==> src/rtl/ndro_pkg.sv <==
// ============================================================================
// Module      : ndro_pkg
// Description : Shared types and parameter limits for the NDRO storage bank.
// Revision    : 1.0 - initial release
// ============================================================================
`default_nettype none

package ndro_pkg;

    typedef enum logic {
        NDRO = 1'b0,
        DRO  = 1'b1
    } mode_e;

    localparam int CH_MAX    = 64;
    localparam int DELAY_MAX = 16;
    localparam int PW_MAX    = 8;

    // Width of a counter that must hold the values 0..max_val inclusive.
    function automatic int cnt_width(input int max_val);
        return (max_val < 1) ? 1 : $clog2(max_val + 1);
    endfunction

endpackage : ndro_pkg

`default_nettype wire

==> src/rtl/ndro_chan.sv <==
// ============================================================================
// Module      : ndro_chan
// Description : One NDRO/DRO storage channel: state bit, violation flags,
//               read-latency pipeline and output pulse stretcher.
// Revision    : 1.0 - initial release
// ============================================================================
`default_nettype none

module ndro_chan
    import ndro_pkg::*;
#(
    parameter int    DELAY   = 3,
    parameter int    PULSE_W = 2,
    parameter mode_e MODE    = NDRO
) (
    input  logic clk,
    input  logic reset,
    input  logic din,
    input  logic clr,
    input  logic rd,
    output logic dout,
    output logic state_o,
    output logic dup_o,
    output logic su_viol_o
);

    localparam int             CW    = cnt_width(PULSE_W);
    localparam logic [CW-1:0]  C_PW  = CW'(PULSE_W);
    localparam logic [CW-1:0]  C_ONE = CW'(1);

    logic             state_q, state_d;
    logic             dup_q,   dup_d;
    logic             su_q,    su_d;
    logic [DELAY-1:0] pipe_q,  pipe_d;
    logic [CW-1:0]    cnt_q,   cnt_d;
    logic             samp;
    logic             pipe_out;

    // The read sees the pre-edge state, so a coincident din or clr never
    // changes what this read emits.
    assign samp     = rd & state_q;
    assign pipe_out = pipe_q[DELAY-1];

    always_comb begin
        state_d = state_q;
        if (clr) begin
            state_d = 1'b0;
        end else if (din) begin
            state_d = 1'b1;
        end else if (rd && (MODE == DRO)) begin
            state_d = 1'b0;
        end
    end

    always_comb begin
        dup_d = din & state_q & ~clr;
        su_d  = din & rd & ~state_q;
    end

    generate
        if (DELAY == 1) begin : g_pipe_single
            assign pipe_d = samp;
        end else begin : g_pipe_multi
            assign pipe_d = {pipe_q[DELAY-2:0], samp};
        end
    endgenerate

    // A retrigger reloads the full width, so merged pulses never show a gap.
    always_comb begin
        cnt_d = cnt_q;
        if (pipe_out) begin
            cnt_d = C_PW;
        end else if (cnt_q != '0) begin
            cnt_d = cnt_q - C_ONE;
        end
    end

    always_ff @(posedge clk) begin
        if (!reset) begin
            state_q <= 1'b0;
            dup_q   <= 1'b0;
            su_q    <= 1'b0;
            pipe_q  <= '0;
            cnt_q   <= '0;
        end else begin
            state_q <= state_d;
            dup_q   <= dup_d;
            su_q    <= su_d;
            pipe_q  <= pipe_d;
            cnt_q   <= cnt_d;
        end
    end

    assign dout      = (cnt_q != '0);
    assign state_o   = state_q;
    assign dup_o     = dup_q;
    assign su_viol_o = su_q;

endmodule : ndro_chan

`default_nettype wire

==> src/rtl/ndro_bank.sv <==
// ============================================================================
// Module      : ndro_bank
// Description : Bank of CH non-destructive-readout cells sharing one read
//               strobe, with programmable latency and output pulse width.
// Revision    : 1.0 - initial release
// ============================================================================
`default_nettype none

module ndro_bank
    import ndro_pkg::*;
#(
    parameter int    CH      = 8,
    parameter int    DELAY   = 3,
    parameter int    PULSE_W = 2,
    parameter mode_e MODE    = NDRO
) (
    input  logic          clk,
    input  logic          reset,
    input  logic [CH-1:0] din,
    input  logic [CH-1:0] clr,
    input  logic          rd,
    output logic [CH-1:0] dout,
    output logic [CH-1:0] state_o,
    output logic [CH-1:0] dup_o,
    output logic [CH-1:0] su_viol_o
);

    generate
        if (CH < 1 || CH > CH_MAX) begin : g_bad_ch
            $error("ndro_bank: CH=%0d outside 1..%0d", CH, CH_MAX);
        end
        if (DELAY < 1 || DELAY > DELAY_MAX) begin : g_bad_delay
            $error("ndro_bank: DELAY=%0d outside 1..%0d", DELAY, DELAY_MAX);
        end
        if (PULSE_W < 1 || PULSE_W > PW_MAX) begin : g_bad_pw
            $error("ndro_bank: PULSE_W=%0d outside 1..%0d", PULSE_W, PW_MAX);
        end
    endgenerate

    generate
        for (genvar i = 0; i < CH; i++) begin : g_chan
            ndro_chan #(
                .DELAY   (DELAY),
                .PULSE_W (PULSE_W),
                .MODE    (MODE)
            ) u_chan (
                .clk       (clk),
                .reset     (reset),
                .din       (din[i]),
                .clr       (clr[i]),
                .rd        (rd),
                .dout      (dout[i]),
                .state_o   (state_o[i]),
                .dup_o     (dup_o[i]),
                .su_viol_o (su_viol_o[i])
            );
        end
    endgenerate

endmodule : ndro_bank

`default_nettype wire

==> config.mk <==
export PLATFORM = ihp-sg13g2
export DESIGN_NAME = ndro_bank
export DESIGN_NICKNAME = d
export VERILOG_FILES = /design/src/rtl/ndro_pkg.sv /design/src/rtl/ndro_chan.sv /design/src/rtl/ndro_bank.sv
export SDC_FILE = /design/constraint.sdc
export NUM_CORES = 1
export LEC_CHECK = 0
export ABC_AREA = 1
export BUFFER_PORTS_ARGS = -buffer_cell sg13g2_buf_2
export CORE_UTILIZATION = 45
export CTS_BUF_LIST = sg13g2_buf_2
export CTS_CLUSTER_SIZE = 7
export DETAILED_ROUTE_END_ITERATION = 6
export PLACE_DENSITY_LB_ADDON = 0.25
export SYNTH_ARGS = -nofsm -noshare
export SYNTH_HDL_FRONTEND = slang
export SYNTH_SLANG_ARGS = --single-unit
==> constraint.sdc <==
create_clock -name clk -period 0.8 [get_ports clk]
set_input_delay 0.04 -clock clk [delete_from_list [all_inputs] [get_ports clk]]
set_output_delay 0.04 -clock clk [all_outputs]
set_load 0.05 [all_outputs]
==> results of run 1 <==
==> metal layers <==
layer / part of all wire (%) / wire length, µm / vias up
Metal1: - / - / 995
Metal2: 64 / 4310 / 640
Metal4: 0.82 / 55 / 0
Metal5: 0 / 0 / -
Metal3: 35 / 2380 / 10
==> cell type report <==
cell class	instances	share of cell area (%)
Tie cell	64	7.60
Multi-Input combinational cell	105	14.0
Clock buffer	17	2.52
Inverter	49	4.36
Timing Repair Buffer	96	19.6
Sequential cell	64	51.9
==> tightest hold or removal path: cells and delay by family <==
kind                   cells  cell delay [ns]
buffers and inverters      3             0.23
AND/OR/NAND/NOR            1             0.04
==> report_power, final <==
| group | switching (mW) | internal (mW) | total (mW) |
|---|---|---|---|
| clock | 0.658 | 0.411 | 1.07 |
| sequential | 0.0181 | 4.38 | 4.40 |
| combinational | 0.192 | 0.149 | 0.341 |
| total | 0.868 | 4.94 | 5.81 |
==> stage by stage <==
stage | worst slack [ns] | instances | total power, mW | util, % | setup TNS, ns
3_3_place_gp | 0.147 | 341 | 4.70 | 53.4 | 0
4_1_cts | 0.000188 | 378 | 5.80 | 58.6 | 0
3_5_place_dp | 0.0849 | 341 | 4.71 | 53.4 | 0
5_1_grt | -0.0550 | 395 | 6.03 | 62.0 | -0.248
2_1_floorplan | 0.324 | 319 | 4.64 | - | 0
6_report | 0.00730 | 395 | 5.81 | 62.0 | 0
==> registers in the layout, summed over array words and instances (netlist names) <==
signal / flops
g_chan.u_chan.cnt_q: 16
g_chan.u_chan.dup_o: 8
g_chan.u_chan.pipe_q: 24
g_chan.u_chan.state_o: 8
g_chan.u_chan.su_viol_o: 8
==> layout by cell type, fill, tap and decap left out <==
cell type,instances
inv_1,49
or2_1,8
buf_1,21
buf_8,12
nor3_2,2
dfrbpq_1,45
nor2b_1,1
buf_2,52
nand3_1,1
dfrbpq_2,19
nand2_1,47
buf_4,6
nand2_2,1
dlygate4sd3_1,22
nor3_1,14
a21oi_1,16
tiehi,64
nor2_1,15
==> cells by family (layout without fill, tap and decap cells) <==
group                  count (synthesis)  after routing  share of synthesized area (%)
DFF                                   64             64                           68.3
buffers and inverters                 86            162                           12.9
other                                  1             64                          0.158
AOI/OAI and AO/OA                     16             16                           3.16
and+or+nand+nor                       89             89                           15.5
==> worst min-delay path by stage <==
stage / slack (ns) / end / cells after the start / startpoint
final: 0.04 / g_chan[4].u_chan.pipe_q[1]$_SDFF_PN0_ / 4 / reset
after global routing: 0.02 / g_chan[0].u_chan.pipe_q[2]$_SDFF_PN0_ / 4 / reset
after CTS: 0.001 / g_chan[3].u_chan.pipe_q[1]$_SDFF_PN0_ / 4 / reset
after detailed placement: 0.20 / g_chan[6].u_chan.dup_o$_SDFF_PN0_ / 3 / din[6]
after global placement: 0.20 / g_chan[2].u_chan.dup_o$_SDFF_PN0_ / 3 / din[2]
after floorplan: 0.13 / g_chan[7].u_chan.dup_o$_SDFF_PN0_ / 2 / din[7]
==> timing repair <==
item	4_1_cts	5_1_grt
endpoints found under the hold margin	26	4
setup buffers	0	15
gates resized for setup	6	40
pin swaps	0	5
hold buffers	20	2
endpoints found under the setup margin	6	16
==> run summary, run 1 <==
Critical Path AT: 0.98 ns
Reg-to-reg setup timing slack: 0.24 ns
Vias in the first global route: 1,657
Cells after Synth: 256
DR vias/cell: 4.16
P per Cell Area: 950 nW/µm²
FILL cells: 513
WL final: 6750 µm
Area delta synth->final: 33.1%
#FFs+latches synth: 64
Synth Flop Type: dfrbpq_1
GPL Wtd Cong: 0.492
DRT Pass-1 Iters: 4
Initial antenna violation count: 0
Worst R2R End: g_chan[2].u_chan.cnt_q[0]$_SDFFE_PP0P_
CP top delay family: buffers and inverters
Critical R2R Launch: g_chan[2].u_chan.cnt_q[1]$_SDFFE_PN0P_
Root Driver: buf_2
DR DRC count: 0
Sink count of the clock tree: 64
Hold WC Path Type: in -> reg
DIE AREA: 18,500 µm²
Final setup fails: 0
WL/cell: 17.1 µm
Synth area leader: dfrbpq_1
ANT nets after route: 0
Placed Area: 5270 µm²
IR Drop Worst-Case VDD: 7.31 mV
Htree depth: 4
Post-layout min period: 0.793 ns
Most Used Layer, Global Route: Metal2
Critical Path Start: din[7]
Cell Chain, Critical Path: dlygate4sd3_1 > buf_2 > nand3_1 > dlygate4sd3_1 > nor2b_1
CTS tree: built
Final Net Count: 416
Vias post-DR: 1,645
Final Skew: 0.00998 ns
Crit path max fanout: 2
CP dominant cell by count: dlygate4sd3_1
Sequential cell area: 3170 µm²
1st-iter DRT viols: 69
Port Buffer Count: 50
Reg2Reg Depth: 3
Top-count cell post-synth: dfrbpq_1
Measured slew at the worst slew-check pin: 0.174 ns
Yosys warns: 1
CP Capture Point: g_chan[7].u_chan.dup_o$_SDFF_PN0_
Slowest stage delay, CP: 0.39 ns
Crit path depth: 5
DP Wirelength: 4580 µm
Initial Util: 46.6%
CP Class: in -> reg
# rows: 26
Share of Yosys cell area claimed by the top area cell type: 68.3%
Finished Cell Area: 6110 µm²
Worst path slowest cell: dlygate4sd3_1
Skew-Pair Late Insertion Delay: 0.31 ns
Core area: 9860 µm²
Metal3 usage: 7.86%
Final slew viol count: 0
Metal4 GRT Util: 0%
Metal2 Usage GRT: 13.9%
Largest net degree at the start of global routing: 17
Fin. Hold Viols: 0
Num CTS Buffers: 17
Status: finished with violations
P_leak: 270 nW
Die X: 136 µm
Area of the mapped netlist: 4590 µm²
CTS clk-pin slew, worst paths: 0.06 ns
Crit path buffers/inverters: 3
Fin Hold WS: 0.0395 ns
Period utilization: 99.1%
Diodes inserted: 0
Max Freq: 1.26 GHz
Unrepaired setup endpoints after global routing: true
Tap cells: 0
Pins over their fanout limit: 1
Multi-input gate area: 856 µm²
Failing checks: fanout limit
Mean post-synth cell area: 17.9 µm²
Register area share after synthesis: 68.3%
Clock buffer depth: 2
First-pass GRT wire length: 10,300 µm
Max-cap check violation count: 0
Total Routing Usage GR: 5.27%
Synth cell types: 16
I/O pin cnt: 51
Max-slew headroom: 93.1%
Critical Path RT: 0.99 ns
Die Height: 136 µm
Synth area leaders: dfrbpq_1 (68%), nand2_1 (7.4%), inv_1 (5.8%)
Worst setup SP type: input pin
Gr ovfl total: 0
Layout cell share with drive strength beyond 1: 23.3%
Endpoint class of the critical path: register
Synth cell count leaders: dfrbpq_1 (64), inv_1 (49), nand2_1 (47)
No activity file was read; power rests on OpenSTA's default activity.
==> run 2: changes to the inputs <==
==> constraint.sdc (replaced) <==
create_clock -name clk -period 0.9 [get_ports clk]
set_input_delay 0.045 -clock clk [delete_from_list [all_inputs] [get_ports clk]]
set_output_delay 0.045 -clock clk [all_outputs]
set_load 0.05 [all_outputs]
==> run 2 against run 1 <==
The run still ends with fanout limit unresolved. Highest routed layer unchanged. Wire length down 8.5%. First-iteration DRC count rose by 30%. Largest cell class unchanged. Non-clock buffer count is 11 lower. Clock skew shrank 0.0050 ns. Critical endpoint is now g_chan[0].u_chan.dup_o$_SDFF_PN0_. Core utilization down 2.9 points.
==> run summary, run 2 (same netlist as run 1, synthesis figures left out) <==
Endpoint class of the critical path: register
Pins over their fanout limit: 1 (unchanged)
Htree depth: 4 (unchanged)
Metal4 GRT Util: 0% (unchanged)
P per Cell Area: 878 nW/µm² (-7.6%)
Fin. Hold Viols: 0 (unchanged)
IR Drop Worst-Case VDD: 21.7 mV (+200%)
Total Routing Usage GR: 5.10% (-0.17 points)
Initial antenna violation count: 0 (unchanged)
Root Driver: buf_2
Worst path slowest cell: dlygate4sd3_1
Hold WC Path Type: in -> reg
CTS clk-pin slew, worst paths: 0.05 ns (about the same)
Critical R2R Launch: g_chan[0].u_chan.state_o$_SDFFE_PP0P_
Die Height: 136 µm (unchanged)
Period utilization: 93.0%
Gr ovfl total: 0 (unchanged)
Finished Cell Area: 5820 µm² (-4.7%)
Initial Util: 46.6% (unchanged)
Measured slew at the worst slew-check pin: 0.189 ns (+0.0153 ns)
Metal3 usage: 7.49% (-0.37 points)
CP Class: reg -> reg
FILL cells: 549 (+7.0%)
DRT Pass-1 Iters: 4 (unchanged)
Worst R2R End: g_chan[0].u_chan.dup_o$_SDFF_PN0_
Commonest non-fill, non-tap cells in the layout: buf_2 (67), tiehi (64), dfrbpq_1 (63)
Unrepaired setup endpoints after global routing: false
Max-slew headroom: 92.5% (-0.61 points)
Final slew viol count: 0 (unchanged)
Worst hold endpoint: g_chan[0].u_chan.pipe_q[1]$_SDFF_PN0_
CTS tree: built
# rows: 26 (unchanged)
Final Net Count: 405 (-2.6%)
DP Cell Count: 341 (unchanged)
Critical Path RT: 1.09 ns (+0.10 ns)
Final setup fails: 0 (unchanged)
Reg2Reg Depth: 3 (unchanged)
Final Core Density: 59.1% (-2.9 points)
Status: finished with violations
Cell Chain, Critical Path: nand2_1 > nor2_1 > dlygate4sd3_1
Layout cell share with drive strength beyond 1: 18.5% (-4.8 points)
1st-iter DRT viols: 90 (+30%)
Area delta synth->final: 26.8%
Port Buffer Count: 50 (unchanged)
Reg-to-reg setup timing slack: 0.06 ns (-0.18 ns)
Worst setup SP type: register
Post-layout min period: 0.837 ns
Multi-input gate area: 856 µm² (unchanged)
Vias in the first global route: 1,692 (+2.1%)
Skew-Pair Late Insertion Delay: 0.31 ns (about the same)
WL/cell: 16.1 µm (-5.9%)
Non-filler cells, final: 384 (-2.8%)
Die X: 136 µm (unchanged)
First-pass GRT wire length: 10,000 µm (-2.7%)
WL final: 6170 µm (-8.5%)
Max Freq: 1.19 GHz
Largest register by flop count: g_chan.u_chan.pipe_q
Vias post-DR: 1,644 (-0.061%)
Setup bufs post-CTS: 0 (unchanged)
Largest net degree at the start of global routing: 17 (unchanged)
CP top delay family: buffers and inverters
Metal2 Usage GRT: 13.6% (-0.28 points)
Hold Path Origin: reset
TNS Setup: 0 ns (unchanged)
Final Skew: 0.00497 ns (-0.00501 ns)
Slowest stage delay, CP: 0.38 ns (about the same)
Max-cap check violation count: 0 (unchanged)
DR vias/cell: 4.28 (+2.8%)
Tap cells: 0 (unchanged)
Crit path max fanout: 4 (+2)
Critical Path AT: 1.03 ns (+0.05 ns)
Clock buffer depth: 2 (unchanged)
Sequential cell area: 3140 µm² (-1.0%)
Diodes inserted: 0 (unchanged)
DP Wirelength: 4440 µm (-3.1%)
Crit path buffers/inverters: 1 (-2)
P_leak: 275 nW (+1.9%)
GPL Wtd Cong: 0.492 (about the same)
Sink count of the clock tree: 64 (unchanged)
Num CTS Buffers: 17 (unchanged)
Max reg flops: 24 (unchanged)
Failing checks: fanout limit
Number of cells on the worst hold path: 4 (unchanged)
Placed Area: 5240 µm² (-0.48%)
DIE AREA: 18,500 µm² (unchanged)
Most common cell after layout, fill and taps aside: buf_2
Most Used Layer, Global Route: Metal2
Fin Hold WS: 0.0383 ns (-0.00118 ns)
I/O pin cnt: 51 (unchanged)
DR DRC count: 0 (unchanged)
ANT nets after route: 0 (unchanged)
Biggest regs: g_chan.u_chan.pipe_q x24, g_chan.u_chan.cnt_q x16
Core area: 9860 µm² (unchanged)
## run 2: cell types whose count changed in the layout (fill, tap and decap cells not counted), sizes merged
cell	before	now
buf	91	76
dlygate4sd3	22	26
## run 2: timing repair
item                                    CTS  global route
hold buffers                             26             0
gates resized for setup                   0             1
endpoints found under the hold margin    26             0
endpoints found under the setup margin    0             1
## run 2: worst max path at each step
stage / from / endpoint / depth (start not counted)
2_1_floorplan: g_chan[0].u_chan.cnt_q[1]$_SDFFE_PN0P_ / dout[0] / 2
3_3_place_gp: reset / g_chan[1].u_chan.state_o$_SDFFE_PP0P_ / 4
3_5_place_dp: reset / g_chan[7].u_chan.pipe_q[2]$_SDFF_PN0_ / 5
4_1_cts: g_chan[4].u_chan.state_o$_SDFFE_PP0P_ / g_chan[4].u_chan.dup_o$_SDFF_PN0_ / 3
5_1_grt: g_chan[0].u_chan.state_o$_SDFFE_PP0P_ / g_chan[0].u_chan.dup_o$_SDFF_PN0_ / 3
6_report: g_chan[0].u_chan.state_o$_SDFFE_PP0P_ / g_chan[0].u_chan.dup_o$_SDFF_PN0_ / 3
## run 2: area by class of cell
cell class | instances | area share (%)
flip-flops and latches | 64 | 53.9
inverters | 49 | 4.58
clock buffers | 17 | 2.65
tie cells | 64 | 7.98
multi-input cells | 105 | 14.7
repair buffers | 85 | 16.2
## run 2: per-layer routing
metal,wire length [µm],up-vias
Metal5,0,-
Metal4,145,0
Metal3,2370,24
Metal2,3660,649
Metal1,-,971
## run 2: worst reg2reg max path, delay by kind of cell, from the launching register on
kind / cells / stage delay [ns]
buffers and inverters: 1 / 0.38
AND/OR/NAND/NOR: 2 / 0.13
flip-flops: 1 / 0.22
## run 2: metrics by stage
| stage | power [mW] | worst slack (ns) |
|---|---|---|
| after floorplan | 4.12 | 0.419 |
| after global routing | 5.29 | 0.0143 |
| after CTS | 5.15 | 0.0638 |
| after global placement | 4.17 | 0.240 |
| after detailed placement | 4.18 | 0.240 |
| final | 5.11 | 0.0626 |
## run 2: report_power, final
group,internal [mW],switching [mW],total (mW)
Combinational,0.111,0.165,0.275
Sequential,3.89,0.0154,3.90
Clock,0.365,0.570,0.935
==> run 3: changes to the inputs <==
--- a/config.mk
+++ b/config.mk
@@ -6,11 +6,11 @@
 export NUM_CORES = 1
 export LEC_CHECK = 0
 export ABC_AREA = 1
-export BUFFER_PORTS_ARGS = -buffer_cell sg13g2_buf_2
 export CORE_UTILIZATION = 45
 export CTS_BUF_LIST = sg13g2_buf_2
 export CTS_CLUSTER_SIZE = 7
 export DETAILED_ROUTE_END_ITERATION = 6
+export DONT_BUFFER_PORTS = 1
 export PLACE_DENSITY_LB_ADDON = 0.25
 export SYNTH_ARGS = -nofsm -noshare
 export SYNTH_HDL_FRONTEND = slang
==> run 3 against run 2 <==
The run still ends with fanout limit unresolved. Sequential share of layout area grew 0.56 points. Final cell count shrank 6.5%. Clock power shrank 2%. Combinational power shrank 27%. First-iteration DRC count shrank 8.9%. Total power shrank 1.2%. Register-to-register slack is essentially flat. Worst hold slack gained 0.00058 ns. Critical path type unchanged. Critical endpoint is now g_chan[1].u_chan.dup_o$_SDFF_PN0_.
==> run summary, run 3 (same netlist as run 1, synthesis figures left out) <==
Fin. Hold Viols: 0 (unchanged)
Critical Path Start: g_chan[1].u_chan.state_o$_SDFFE_PP0P_
# rows: 26 (unchanged)
Non-filler cells, final: 359 (-6.5%)
Diodes inserted: 0 (unchanged)
Placed Area: 4800 µm² (-8.5%)
Max reg flops: 24 (unchanged)
Crit path buffers/inverters: 1 (unchanged)
DRT Metal2 WL: 3870 µm (+5.7%)
Die Height: 136 µm (unchanged)
Final Net Count: 380 (-6.2%)
Core area: 9860 µm² (unchanged)
Pwr Total: 5.05 mW (-1.2%)
Setup bufs post-CTS: 0 (unchanged)
P per Cell Area: 876 nW/µm² (-0.26%)
Finished Cell Area: 5770 µm² (-0.97%)
Pre-CTS setup slack: 0.389 ns (+0.150 ns)
Area delta synth->final: 25.6%
I/O pin cnt: 51 (unchanged)
Initial Util: 46.6% (unchanged)
DP Wirelength: 4070 µm (-8.5%)
Final Core Density: 58.5% (-0.57 points)
WL/cell: 17.9 µm (+11%)
Vias post-DR: 1,553 (-5.5%)
Reg-to-reg setup timing slack: 0.05 ns (about the same)
DR DRC count: 0 (unchanged)
Cell Chain, Critical Path: nand2_1 > nor2_1 > dlygate4sd3_1
P_leak: 282 nW (+2.5%)
DP Cell Count: 292 (-14%)
Clock buffer depth: 2 (unchanged)
Htree depth: 4 (unchanged)
Hold WC Path Type: in -> reg
Max-slew headroom: 90.5% (-1.9 points)
Detailed-routed wire length on Metal4: 108 µm (-26%)
CP top delay family: buffers and inverters
Worst path slowest cell: dlygate4sd3_1
Final Skew: 0.00479 ns (-0.000179 ns)
Biggest regs: g_chan.u_chan.pipe_q x24, g_chan.u_chan.cnt_q x16
Layout cell share with drive strength beyond 1: 6.13% (-12 points)
Endpoint class of the critical path: register
CTS tree: built
Largest net degree at the start of global routing: 31 (+14)
Failing checks: fanout limit
Metal3 routed WL: 2430 µm (+2.8%)
Gr ovfl total: 0 (unchanged)
Sink count of the clock tree: 64 (unchanged)
DIE AREA: 18,500 µm² (unchanged)
Critical Path RT: 1.07 ns (-0.02 ns)
Skew-Pair Late Insertion Delay: 0.29 ns (-0.02 ns)
Fin Hold WS: 0.0389 ns (+0.000576 ns)
Critical R2R Launch: g_chan[1].u_chan.state_o$_SDFFE_PP0P_
Max-cap check violation count: 0 (unchanged)
Largest register by flop count: g_chan.u_chan.pipe_q
1st-iter DRT viols: 82 (-8.9%)
ANT nets after route: 0 (unchanged)
FILL cells: 534 (-2.7%)
Crit path depth: 3 (unchanged)
IR Drop Worst-Case VDD: 16.9 mV (-22%)
Pins over their fanout limit: 1 (unchanged)
Reg2Reg Depth: 3 (unchanged)
Status: finished with violations
Period utilization: 94.0% (+0.92 points)
GPL Wtd Cong: 0.497 (+1.1%)
CP Capture Point: g_chan[1].u_chan.dup_o$_SDFF_PN0_
Post-layout min period: 0.846 ns (+0.00826 ns)
CTS clk-pin slew, worst paths: 0.05 ns (about the same)
Port Buffer Count: 0 (-100%)
Die X: 136 µm (unchanged)
DR vias/cell: 4.33 (+1.0%)
TNS Setup: 0 ns (unchanged)
Worst setup SP type: register
Vias in the first global route: 1,719 (+1.6%)
Final setup fails: 0 (unchanged)
DRT Pass-1 Iters: 4 (unchanged)
WL final: 6410 µm (+3.9%)
Measured slew at the worst slew-check pin: 0.237 ns (+0.0484 ns)
First-pass GRT wire length: 10,600 µm (+6.0%)
Commonest non-fill, non-tap cells in the layout: tiehi (64), dfrbpq_1 (62), inv_1 (49)
CP Class: reg -> reg
Most common cell after layout, fill and taps aside: tiehi
Worst R2R End: g_chan[1].u_chan.dup_o$_SDFF_PN0_
Slowest stage delay, CP: 0.38 ns (about the same)
Max Freq: 1.18 GHz (-0.98%)
Initial antenna violation count: 0 (unchanged)
Root Driver: buf_2
Crit path max fanout: 4 (unchanged)
Num CTS Buffers: 17 (unchanged)
Final worst setup slack: 0.0544 ns (-0.00826 ns)
Total Routing Usage GR: 5.41% (+0.31 points)
Final slew viol count: 0 (unchanged)
Tap cells: 0 (unchanged)
Critical Path AT: 1.02 ns (about the same)
Unrepaired setup endpoints after global routing: false
run 3: area by class of cell:
cell class | count | area, µm² | share of cell area (%)
sequential | 64 | 3140 | 54.4
tie | 64 | 464 | 8.06
inverter | 49 | 267 | 4.63
timing repair buffer | 60 | 885 | 15.4
clock buffer | 17 | 154 | 2.67
multi-input combinational | 105 | 856 | 14.9
run 3: tightest hold or removal path: cells and delay by family:
family	cells	cell delay, ns
buf+inv	1	0.17
simple gates	2	0.09
run 3: repair_timing:
item | in CTS | in global routing
hold buffers | 50 | 0
gates resized for setup | 0 | 4
endpoints found under the setup margin | 0 | 6
hold endpoints to repair | 55 | 0
run 3: power breakdown:
part           switching (mW)  internal (mW)  total (mW)
clock network           0.551          0.365       0.916
registers              0.0457           3.89        3.93
logic                   0.116         0.0840       0.200
total                   0.713           4.34        5.05
run 3: worst min path at each step:
stage,from,end,slack [ns],cells past startpoint
6_report,reset,g_chan[5].u_chan.pipe_q[0]$_SDFF_PN0_,0.04,3
5_1_grt,reset,g_chan[4].u_chan.su_viol_o$_SDFF_PN0_,0.03,3
4_1_cts,reset,g_chan[6].u_chan.pipe_q[0]$_SDFF_PN0_,0.04,3
3_5_place_dp,din[0],g_chan[0].u_chan.dup_o$_SDFF_PN0_,0.14,2
3_3_place_gp,din[2],g_chan[2].u_chan.dup_o$_SDFF_PN0_,0.14,2
2_1_floorplan,din[7],g_chan[7].u_chan.dup_o$_SDFF_PN0_,0.13,2
run 3: per-layer routing:
| metal | vias up | share of wire [%] | GRT usage [%] |
|---|---|---|---|
| Metal1 | 922 | - | - |
| Metal2 | 615 | 60 | 14.4 |
| Metal3 | 16 | 38 | 7.96 |
| Metal4 | 0 | 1.7 | 0 |
| Metal5 | - | 0 | 0 |
